--- config.mk ---
export PLATFORM = ihp-sg13g2
export DESIGN_NAME = usb_tx_sched
export DESIGN_NICKNAME = d
export VERILOG_FILES = /design/src/rtl/usb_pkg.sv /design/src/rtl/usb_ipg_timer.sv /design/src/rtl/usb_tx_sched.sv
export SDC_FILE = /design/constraint.sdc
export NUM_CORES = 1
export LEC_CHECK = 0
export ABC_AREA = 0
export BUFFER_PORTS_ARGS = -buffer_cell sg13g2_buf_2
export CORE_AREA = 20 20 83 86
export DETAILED_ROUTE_END_ITERATION = 8
export DIE_AREA = 0 0 103 106
export GPL_TIMING_DRIVEN = 0
export PLACE_DENSITY = 0.78
export SETUP_SLACK_MARGIN = 0.5
export SLEW_MARGIN = 10
export SYNTH_ARGS = -nofsm -noshare
export SYNTH_HDL_FRONTEND = slang
export SYNTH_SLANG_ARGS = --single-unit
export TNS_END_PERCENT = 10
--- constraint.sdc ---
create_clock -name clk_48 -period 1.5 [get_ports clk_48]
set_input_delay 0 -clock clk_48 [delete_from_list [all_inputs] [get_ports clk_48]]
set_output_delay 0 -clock clk_48 [all_outputs]
set_load 0.005 [all_outputs]
--- src/rtl/usb_pkg.sv ---
// Shared USB definitions: PID codes, transmit-scheduler state encoding and
// the PID byte builder (upper nibble is the ones-complement check field).
package usb_pkg;

  localparam logic [3:0] PID_ACK   = 4'b0010;
  localparam logic [3:0] PID_NAK   = 4'b1010;
  localparam logic [3:0] PID_STALL = 4'b1110;
  localparam logic [3:0] PID_DATA0 = 4'b0011;
  localparam logic [3:0] PID_DATA1 = 4'b1011;

  typedef enum logic [2:0] {
    S_IDLE    = 3'd0,
    S_PID     = 3'd1,
    S_PAYLOAD = 3'd2,
    S_TAIL    = 3'd3,
    S_GAP     = 3'd4
  } tx_state_e;

  function automatic logic [7:0] pid_byte(input logic [3:0] pid);
    return {~pid, pid};
  endfunction

endpackage

--- src/rtl/usb_ipg_timer.sv ---
// Inter-packet gap down-counter: load_i presets 4*IPG_BITS-1, the count then
// runs down to zero and holds; expired_o is high while the count is zero.
module usb_ipg_timer #(
  parameter int unsigned IPG_BITS = 2
) (
  input  logic clk_48,
  input  logic rst_n,
  input  logic load_i,
  output logic expired_o
);

  localparam int unsigned CYCLES = 4 * IPG_BITS;
  localparam int unsigned CW     = $clog2(CYCLES);
  localparam logic [CW-1:0] LOAD_VAL = CW'(CYCLES - 1);

  logic [CW-1:0] cnt_q, cnt_d;

  // Next count: load has priority, otherwise count down and stop at zero.
  always_comb begin
    cnt_d = cnt_q;
    if (load_i)             cnt_d = LOAD_VAL;
    else if (cnt_q != '0)   cnt_d = cnt_q - 1'b1;
  end

  // Count register.
  // NOTE: sequential state uses non-blocking assignments so every flop samples
  // the pre-edge values regardless of statement order.
  always_ff @(posedge clk_48 or negedge rst_n) begin
    if (!rst_n) cnt_q <= '0;
    else        cnt_q <= cnt_d;
  end

  assign expired_o = (cnt_q == '0);

endmodule

--- src/rtl/usb_tx_sched.sv ---
// Packet sequencer ahead of the bit-level USB transmitter. Grants one of the
// handshake or data requesters, feeds PID and payload bytes on transmitter
// strobes, steers CRC16 update/append, waits out the inter-packet gap and
// pulses the matching done. Optional macro USB_TX_SCHED_ABORT_EN adds an
// abort input that truncates the packet without a CRC.
module usb_tx_sched
  import usb_pkg::*;
#(
  parameter int unsigned IPG_BITS = 2
) (
  input  logic       clk_48,
  input  logic       rst_n,
`ifdef USB_TX_SCHED_ABORT_EN
  input  logic       abort,
`endif
  input  logic       hs_req,
  input  logic [3:0] hs_pid,
  output logic       hs_done,
  input  logic       data_req,
  input  logic [3:0] data_pid,
  input  logic       data_zlp,
  input  logic [7:0] data_byte,
  input  logic       data_last,
  output logic       data_pop,
  output logic       data_done,
  output logic       busy,
  output logic       tx_transmit,
  output logic [7:0] tx_data,
  output logic       tx_update_crc16,
  output logic       tx_send_crc16,
  input  logic       tx_data_strobe,
  input  logic       tx_en
);

  tx_state_e  state_q, state_d;
  logic       grant_data_q, grant_data_d;   // 1: data packet, 0: handshake
  logic       transmit_q, transmit_d;
  logic [7:0] data_q, data_d;
  logic       send_crc_q, send_crc_d;
  logic       last_q, last_d;               // loaded byte is the final one
  logic       load_pend_q, load_pend_d;     // fetch next byte after a pop
  logic       seen_en_q, seen_en_d;         // tx_en observed high this packet
  logic       gap_load;
  logic       gap_expired;
  logic       abort_w;

`ifdef USB_TX_SCHED_ABORT_EN
  assign abort_w = abort;
`else
  assign abort_w = 1'b0;
`endif

  usb_ipg_timer #(.IPG_BITS(IPG_BITS)) u_ipg_timer (
    .clk_48   (clk_48),
    .rst_n    (rst_n),
    .load_i   (gap_load),
    .expired_o(gap_expired)
  );

  // Next-state, datapath and pulse outputs for the packet sequencer.
  always_comb begin
    // NOTE: every signal gets a default before the case so no path leaves it
    // unassigned, which would otherwise infer a latch.
    state_d      = state_q;
    grant_data_d = grant_data_q;
    transmit_d   = transmit_q;
    data_d       = data_q;
    send_crc_d   = send_crc_q;
    last_d       = last_q;
    load_pend_d  = load_pend_q;
    seen_en_d    = seen_en_q;
    gap_load     = 1'b0;
    data_pop     = 1'b0;
    hs_done      = 1'b0;
    data_done    = 1'b0;

    case (state_q)
      S_IDLE: begin
        if (!tx_en && (hs_req || data_req)) begin
          grant_data_d = !hs_req;
          data_d       = pid_byte(hs_req ? hs_pid : data_pid);
          transmit_d   = 1'b1;
          send_crc_d   = !hs_req;
          seen_en_d    = 1'b0;
          load_pend_d  = 1'b0;
          state_d      = S_PID;
        end
      end
      S_PID: begin
        seen_en_d = seen_en_q | tx_en;
        if (abort_w) begin
          transmit_d = 1'b0;
          send_crc_d = 1'b0;
          state_d    = S_TAIL;
        end else if (tx_data_strobe) begin
          if (!grant_data_q || data_zlp) begin
            transmit_d = 1'b0;
            state_d    = S_TAIL;
          end else begin
            data_d  = data_byte;
            last_d  = data_last;
            state_d = S_PAYLOAD;
          end
        end
      end
      S_PAYLOAD: begin
        seen_en_d = seen_en_q | tx_en;
        if (abort_w) begin
          transmit_d  = 1'b0;
          send_crc_d  = 1'b0;
          load_pend_d = 1'b0;
          state_d     = S_TAIL;
        end else if (tx_data_strobe) begin
          data_pop = 1'b1;
          if (last_q) begin
            transmit_d = 1'b0;
            state_d    = S_TAIL;
          end else begin
            load_pend_d = 1'b1;
          end
        end else if (load_pend_q) begin
          // Source has advanced past the popped byte by now.
          data_d      = data_byte;
          last_d      = data_last;
          load_pend_d = 1'b0;
        end
      end
      S_TAIL: begin
        seen_en_d = seen_en_q | tx_en;
        if (seen_en_q && !tx_en) begin
          gap_load   = 1'b1;
          send_crc_d = 1'b0;
          seen_en_d  = 1'b0;
          state_d    = S_GAP;
        end
      end
      S_GAP: begin
        if (gap_expired) begin
          hs_done   = !grant_data_q;
          data_done = grant_data_q;
          state_d   = S_IDLE;
        end
      end
      default: state_d = S_IDLE;
    endcase
  end

  // Sequencer state and datapath registers.
  always_ff @(posedge clk_48 or negedge rst_n) begin
    if (!rst_n) begin
      state_q      <= S_IDLE;
      grant_data_q <= 1'b0;
      transmit_q   <= 1'b0;
      data_q       <= 8'h00;
      send_crc_q   <= 1'b0;
      last_q       <= 1'b0;
      load_pend_q  <= 1'b0;
      seen_en_q    <= 1'b0;
    end else begin
      state_q      <= state_d;
      grant_data_q <= grant_data_d;
      transmit_q   <= transmit_d;
      data_q       <= data_d;
      send_crc_q   <= send_crc_d;
      last_q       <= last_d;
      load_pend_q  <= load_pend_d;
      seen_en_q    <= seen_en_d;
    end
  end

  assign busy            = (state_q != S_IDLE);
  assign tx_transmit     = transmit_q;
  assign tx_data         = data_q;
  assign tx_update_crc16 = (state_q == S_PAYLOAD);
  assign tx_send_crc16   = send_crc_q;

endmodule

; ---- Word-level counts from Yosys, hierarchy flattened
; Cells that the tools add are included.
; W data, S select, Z words.
[totals]
output_inout_bits = 15
ff_bits = 20
word_cells = 98
[classes]
n_reduce_logical = 26
add_sub_neg = 1
n_eq_ne = 15
n_bitwise = 2
muxes = 45
[ops]
columns = cell, count
row1 = $mux W8, 5
row2 = $mux W1, 24
row3 = $mux W3, 8
row4 = $pmux W8 S3, 1
row5 = $reduce_and A6 Y1, 3
row6 = $pmux W3 S5, 1
row7 = $ne A2 B2 Y1 const B, 7
row8 = $reduce_bool A3 Y1, 4
row9 = $reduce_bool A2 Y1, 4
row10 = $eq A3 B2 Y1 const B, 2
row11 = $logic_not A3 Y1, 2
row12 = $ne A2 B1 Y1 const B, 3
row13 = $pmux W1 S2, 3
row14 = $pmux W1 S3, 2
row15 = $reduce_and A3 Y1, 2
row16 = $reduce_and A5 Y1, 1
row17 = $mux W4, 1
row18 = $not A4 Y4, 1
row19 = $reduce_and A2 Y1, 2
row20 = $eq A3 B1 Y1 const B, 1
row21 = $eq A3 B3 Y1 const B, 1
row22 = $logic_not A1 Y1, 3
row23 = $ne A3 B3 Y1 const B, 1
row24 = $sub A3 B1 Y3 const B, 1
row25 = 4 further kinds, 6

; ---- Longest topological paths before layout
; Gate-level depths: netlist (run 1).
[logic_depth]
ltp_word = 5
ltp_mapped = 5

; ---- Modules after synthesis
; A second synthesis (run 1) with hierarchy kept.
[hier_totals]
hier_cells = 118
area_unflattened_um2 = 2091.9
[modules_own_cells]
columns = mod, n_inst, seq_area_each_um2, cells_each, area_per_inst_um2
row1 = usb_tx_sched, 1, 832.8, 106, 1870.6
row2 = usb_ipg_timer, 1, 147.0, 12, 221.4

; ---- Least setup slack after synthesis (run 1)
; Ideal clock, no wire load.
[synth_path]
path_kind = reg-to-reg
startpoint = register state_q[1]
endpoint = register data_q[0] (netlist: tx_data[0])
required_ps = 1378
setup_time_ps = 122
n_path_buf = 1
path_stages_with_launch = 6
t_arrival_ps = 869
path_slack_ps = 510
cell_sequence = dfrbpq_1 buf_2 xnor2_1 nor2_2 mux2_1 mux2_1
[synth_via]
elab_chain_len = 3
elab_cells_between_ends = 11
classes_between = 7 x eq/ne / 1 x mux / 3 x reduce/logical
[synth_rtl]
columns = element, line
row1 = from (decl), usb_tx_sched.sv:35  ; tx_state_e state_q, state_d;
row2 = from (signal assigned), usb_tx_sched.sv:160  ; state_q <= state_d;
row3 = "$eq A3 B1 Y1, or another cell as far along", usb_tx_sched.sv:77  ; case (state_q)
row4 = "$ne A2 B2 Y1 (no line), or another cell as far along", n/a
row5 = $reduce_and A6 Y1 (no line), n/a
row6 = to (signal assigned), usb_tx_sched.sv:163  ; data_q <= data_d;
row7 = to (decl), usb_tx_sched.sv:38  ; logic [7:0] data_q, data_d;
; Several ways; a longest one is shown, not always the timed one.
; A chain may end at the register's enable or synchronous reset.

; ---- Worst setup path in the final report (run 1)
[layout_path]
startpoint = register state_q[2]
endpoint = output port data_pop
[layout_via]
elab_chain_len = 2
[layout_rtl]
columns = element, line
row1 = $eq A3 B2 Y1, usb_tx_sched.sv:77
row2 = $mux W1, usb_tx_sched.sv:77
row3 = to (decl), usb_tx_sched.sv:24  ; output logic data_pop,
; No other way between the ends.

==> results.cfg, run 1 <==
[floorplanning]
io_pins = 39
num_rows = 16
core_region_area_um2 = 3770
start_util = 0.545
dieHeight_um = 106
fp.dieArea_um2 = 10900
die_w_um = 103
n_tap_cell = 0

[place]
port-buffer-count = 37
dp.cells = 158
pre_cts_ws_ps = 255
place_congestion = 0.526
dpl.hpwl_um = 3360

[setup_path]
required_ps = 1500
cp-start-kind = flip-flop
crit_type = flip-flop to output pin
rrSetupSlack_ps = 430
worstPathMaxFanout = 8
worst_setup_path_end_kind = output pin
worstPathArrival_ps = 1100

[timing]
period_minus_slack_ps = 1100
hold_ws_ps = 61.0
rsz0062_at_grt = true
finalSetupTns_ps = 0
clock_skew_ps = 8.37
slew_violations = 0
drv_fanout = 0
fmax_mhz = 905
slew_headroom = 0.889
worst_slew_pin_slew_ps = 278
setup_viol = 0
setup_slack_ps = 395
hold_viol = 0
period_share = 0.737

[logic_synthesis]
ys_types = 26
ys_seq_area_frac = 0.477
synth_top_cell_by_area = dfrbpq_1
netlist_top_cells_area = dfrbpq_1, mux2_1, o21ai_1
syn_nets = 139
ys.flop_type = dfrbpq_1
synth_cells = 115
avgSynthCellArea_um2 = 17.9
yosys_warnings = 1
synth_top_area_share = 0.477
synth_seq_cells = 20
ys_top_cells_by_count = dfrbpq_1, mux2_1, o21ai_1, inv_1, nor2_1
synth.most_common_cell = dfrbpq_1
netlist_area_um2 = 2060

[power_and_ir_drop]
p_per_area_nw_per_um2 = 940
p_comb_frac = 0.476
power_frac_clock = 0.070
switching_share = 0.266
p_sw_uw = 682
power.total_mw = 2.56
p_int_mw = 1.88
p_leak_nw = 83.9
seqPwrFrac = 0.453
ir_drop_uv = 8030

[drt]
metal2Wirelength_um = 2550
wl_per_cell_um = 25.0
drtIter0Drc = 89
drtAntennaViolNets = 0
vias = 1016
drc = 0
wl_metal3_um = 1810
wl_um = 4500
via_per_inst = 5.64
metal4WireLength_um = 141
firstDrtPassIters = 4

[layout]
antennaDiodeCount = 0
layout.cells.non_filler = 180
nNetsFinal = 206
synthToLayoutAreaGrowth_pct = 32.7
fill_cells = 183
drive_gt1_frac = 0.333

[global_route]
grt_start_max_net_pins = 9
grt_util_all_layers = 0.0564
grt_first_pass_wirelength_um = 6670
antenna_found_initial = 0
grt_pass1_vias = 1069
gr-total-overflow = 0

[clocking]
numCtsBuffers = 5
h-tree-depth = 2
cts_tree = done
clk_latency_ps = 190
cts.clk_slew.worst_paths_ps = 70
cts.sinks = 20
clock_path_buffers = 2
cts-root-buf = buf_2

[hold_path]
hold_class = input pin to flip-flop

[flow_run]
drv_cap = 0

[run_status]
status = finished, final reports clean
[logic make-up after synthesis]
group,count (synthesis),share of synthesized area
compound gates,21,0.109
xor+xnor,1,0.00706
buf+inv,13,0.0521
flops,20,0.477
mux,21,0.189
simple gates,39,0.166
[repair_timing]
action	CTS	global route
hold endpoints to repair	3	0
setup buffers	9	5
hold buffers	3	0
endpoints found under the setup margin	18	22
pin swaps	2	1
gates resized for setup	10	2
[flip-flops by register name, summed over array words and instances (netlist names)]
signal,count
last_q,1
state_q,3
tx_send_crc16,1
u_ipg_timer.cnt_q,3
tx_transmit,1
load_pend_q,1
grant_data_q,1
seen_en_q,1
tx_data,8
[layer usage]
metal   up-vias  global-route usage  part of all wire
Metal1      542                   -                 -
Metal4        0             0.00276             0.031
Metal2      452               0.150              0.57
Metal5        -                   0                 0
Metal3       22              0.0836              0.40
[critical path: stages (launching register included)]
cell      delay (ps)
dfrbpq_1         200
buf_1             90
buf_1            140
nor2_1           140
and2_1           160
and2_1           110
buf_2             70
[power by group through the flow]
| stage | logic [mW] | registers (mW) | clock network [mW] |
|---|---|---|---|
| 6_report | 1.22 | 1.16 | 0.180 |
| 2_1_floorplan | 0.685 | 1.15 | 0 |
| 4_1_cts | 1.18 | 1.16 | 0.185 |
| 5_1_grt | 1.31 | 1.18 | 0.204 |
| 3_3_place_gp | 0.916 | 1.16 | 0 |
| 3_5_place_dp | 0.964 | 1.17 | 0 |
[layout make-up]
class                      count  area, um^2  area share
buffer                         5        78.0      0.0286
clock buffer                   5        45.4      0.0166
inverter                       8        43.5      0.0160
multi-input combinational     82         978       0.358
sequential                    20         983       0.360
timing repair buffer          60         601       0.220
[path summary, 6_finish.rpt]
check	from	endpoint	cells after the start
max	state_q[2]$_DFFE_PN0P_	data_pop	6
min	hs_req	tx_send_crc16$_DFFE_PN0P_	3
max reg2reg	state_q[1]$_DFFE_PN0P_	tx_data[5]$_DFFE_PN0P_	6
min reg2reg	tx_transmit$_DFFE_PN0P_	tx_transmit$_DFFE_PN0P_	2
max in group asynchronous	rst_n	load_pend_q$_DFFE_PN0P_	3
min in group asynchronous	rst_n	tx_data[7]$_DFFE_PN0P_	2
[stage by stage]
stage | cell area (um^2) | util
final | 2730 | 0.723
after CTS | 2690 | 0.712
after detailed placement | 2430 | 0.645
after floorplan | 2060 | -
after global routing | 2730 | 0.723
after global placement | 2390 | 0.634
[cell usage in the layout, fill, tap and decap left out]
cell type	netlist	routed
a221oi_1	2	2
o21ai_1	9	9
a22oi_1	1	1
dlygate4sd3_1	0	3
buf_8	1	4
mux2_1	17	17
nor2b_1	4	3
nand2_1	6	6
a21oi_1	3	3
nor2_1	8	8
nor3_1	1	1
dfrbpq_1	20	18
nor2b_2	1	2
and3_1	1	1
nor2_2	2	2
xnor2_1	1	1
nand3_1	6	6
buf_2	2	43
nand2b_1	6	5
and2_1	2	2
buf_1	1	18
buf_4	1	1
dfrbpq_2	0	2
or2_1	1	1
a21o_1	6	6
nor4_1	1	1
inv_1	8	8
buf_16	0	1
nand2b_2	0	1
mux2_2	4	4
Power figures use the tool's default switching activity.
==> run 2, diff against run 1 <==
CORE_AREA = default   (was 20 20 83 86)
CORE_MARGIN = 20   (was default)
CORE_UTILIZATION = 46   (was default)
DIE_AREA = default   (was 0 0 103 106)
PLACE_DENSITY = 0.72   (was 0.78)
clock period = 1 ns   (was 1.5 ns; I/O delays follow)
==> run 2 against run 1 <==
  * The run now ends with setup timing unresolved
  * Power grew 66%
  * Clock power grew 75%
  * Sequential power grew 53%
  * Global-route usage grew 0.58 points
  * Final cell count grew 0.56%
  * Setup slack lost 470 ps
  * Clock-buffer cell count grew 3
  * Critical endpoint is now tx_data[0]$_DFFE_PN0P_
==> results.cfg, run 2 (synthesized netlist as in run 1, its figures left out) <==
[place]
pre_cts_ws_ps = -150
dp.cells = 158
port-buffer-count = 37
dpl.hpwl_um = 3360
place_congestion = 0.477
placed_area_um2 = 2470

[timing]
drv_fanout = 0
period_minus_slack_ps = 1080
rsz0062_at_grt = true
setup_slack_ps = -79.6
slew_headroom = 0.881
clock_skew_ps = 3.88
fmax_mhz = 926
worst_slew_pin_slew_ps = 298
setup_viol = 10
hold_viol = 0
slew_violations = 0
period_share = 1.08

[floorplanning]
io_pins = 39
dieHeight_um = 107
fp.dieArea_um2 = 11400
die_w_um = 107
num_rows = 16
core_region_area_um2 = 4010
start_util = 0.513
n_tap_cell = 0

[power_and_ir_drop]
power.total_mw = 4.26
p_sw_mw = 1.15
ir_drop_uv = 9550
p_comb_frac = 0.509
p_per_area_nw_per_um2 = 1460
seqPwrFrac = 0.417
power_frac_clock = 0.074
p_int_mw = 3.11
switching_share = 0.269
p_leak_nw = 96.0

[drt]
via_per_inst = 5.99
vias = 1085
wl_per_cell_um = 28.7
wl_um = 5190
drtAntennaViolNets = 0
firstDrtPassIters = 4
drtIter0Drc = 106
drc = 0

[global_route]
gr-total-overflow = 0
grt_start_max_net_pins = 9
antenna_found_initial = 0
grt_first_pass_wirelength_um = 7370
grt_util_all_layers = 0.0623
grt_pass1_vias = 1066

[layout]
final_common_cell = buf_2
antennaDiodeCount = 0
nNetsFinal = 204
synthToLayoutAreaGrowth_pct = 41.7
layout.cells.non_filler = 181
stdcell_area_um2 = 2910
drive_gt1_frac = 0.464
largest_reg_flops = 8
fin_util = 0.727
most-common-layout-cells = buf_2, mux2_1, dfrbpq_1

[clocking]
cts-root-buf = buf_2
clk_latency_ps = 200
numCtsBuffers = 5
clock_path_buffers = 2
cts.sinks = 20
cts_tree = done
h-tree-depth = 2
cts.clk_slew.worst_paths_ps = 70

[setup_path]
cp-start-kind = flip-flop
required_ps = 1090
crit_type = flip-flop to flip-flop
worstPathMaxFanout = 8
rrSetupSlack_ps = -80
worst_setup_path_end_kind = flip-flop
worstPathArrival_ps = 1170

[flow_run]
drv_cap = 0

[run_status]
status = finished with violations
violations = setup timing

[hold_path]
hold_class = input pin to flip-flop
[run 2: changes by cell type in the layout (fill, tap and decap cells not counted), sizes merged]
cell / previous run / this run
dlygate4sd3: 3 / 2
buf: 67 / 69
[run 2: area by class of cell]
type	instances	area [um^2]
Sequential cell	20	996
Clock buffer	8	67.1
Buffer	5	94.3
Fill cell	169	1090
Timing Repair Buffer	58	700
Multi-Input combinational cell	82	1010
Inverter	8	43.5
[run 2: metal layers]
metal / vias to the layer above / wire (um) / track usage / share of wire
Metal5: - / 18 / 0 / 0.0035
Metal4: 4 / 294 / 0.0100 / 0.057
Metal3: 37 / 2050 / 0.0865 / 0.39
Metal2: 504 / 2830 / 0.164 / 0.55
Metal1: 540 / - / - / -
[run 2: timing repair]
action | 4_1_cts | 5_1_grt
hold buffers | 2 | 0
hold endpoints to repair | 2 | 0
setup buffers | 9 | 4
resized for setup | 23 | 16
endpoints found under the setup margin | 27 | 35
pin swaps | 14 | 7
[run 2: critical path: stages, from the launching register on]
cell and delay (ps):
dfrbpq_2 210, buf_2 90, nor2b_2 70, nand2_1 90, a221oi_1 170, buf_4 170
mux2_1 180
[run 2: metrics by stage]
stage | hold WS (ps) | setup TNS [ps]
after detailed placement | 178 | -1300
final | 20.2 | -594
after global placement | 160 | -325
after floorplan | 58.3 | 0
after global routing | 16.0 | -1230
after CTS | 18.2 | -329
[run 2: final timing paths]
path,from,cells after the start,endpoint
min in group asynchronous,rst_n,2,tx_send_crc16$_DFFE_PN0P_
max in group asynchronous,rst_n,2,last_q$_DFFE_PN0P_
worst min register to register,tx_transmit$_DFFE_PN0P_,2,tx_transmit$_DFFE_PN0P_
worst max register to register,state_q[1]$_DFFE_PN0P_,6,tx_data[0]$_DFFE_PN0P_
worst max-delay path,state_q[1]$_DFFE_PN0P_,6,tx_data[0]$_DFFE_PN0P_
worst min-delay path,tx_data_strobe,3,load_pend_q$_DFFE_PN0P_
[run 2: power groups by stage]
| stage | logic, mW | clock network, mW | registers (mW) |
|---|---|---|---|
| finish | 2.17 | 0.315 | 1.78 |
| detailed placement | 1.51 | 0 | 1.77 |
| global placement | 1.45 | 0 | 1.75 |
| CTS | 1.92 | 0.314 | 1.76 |
| floorplan | 1.08 | 0 | 1.74 |
| global route | 2.31 | 0.356 | 1.80 |
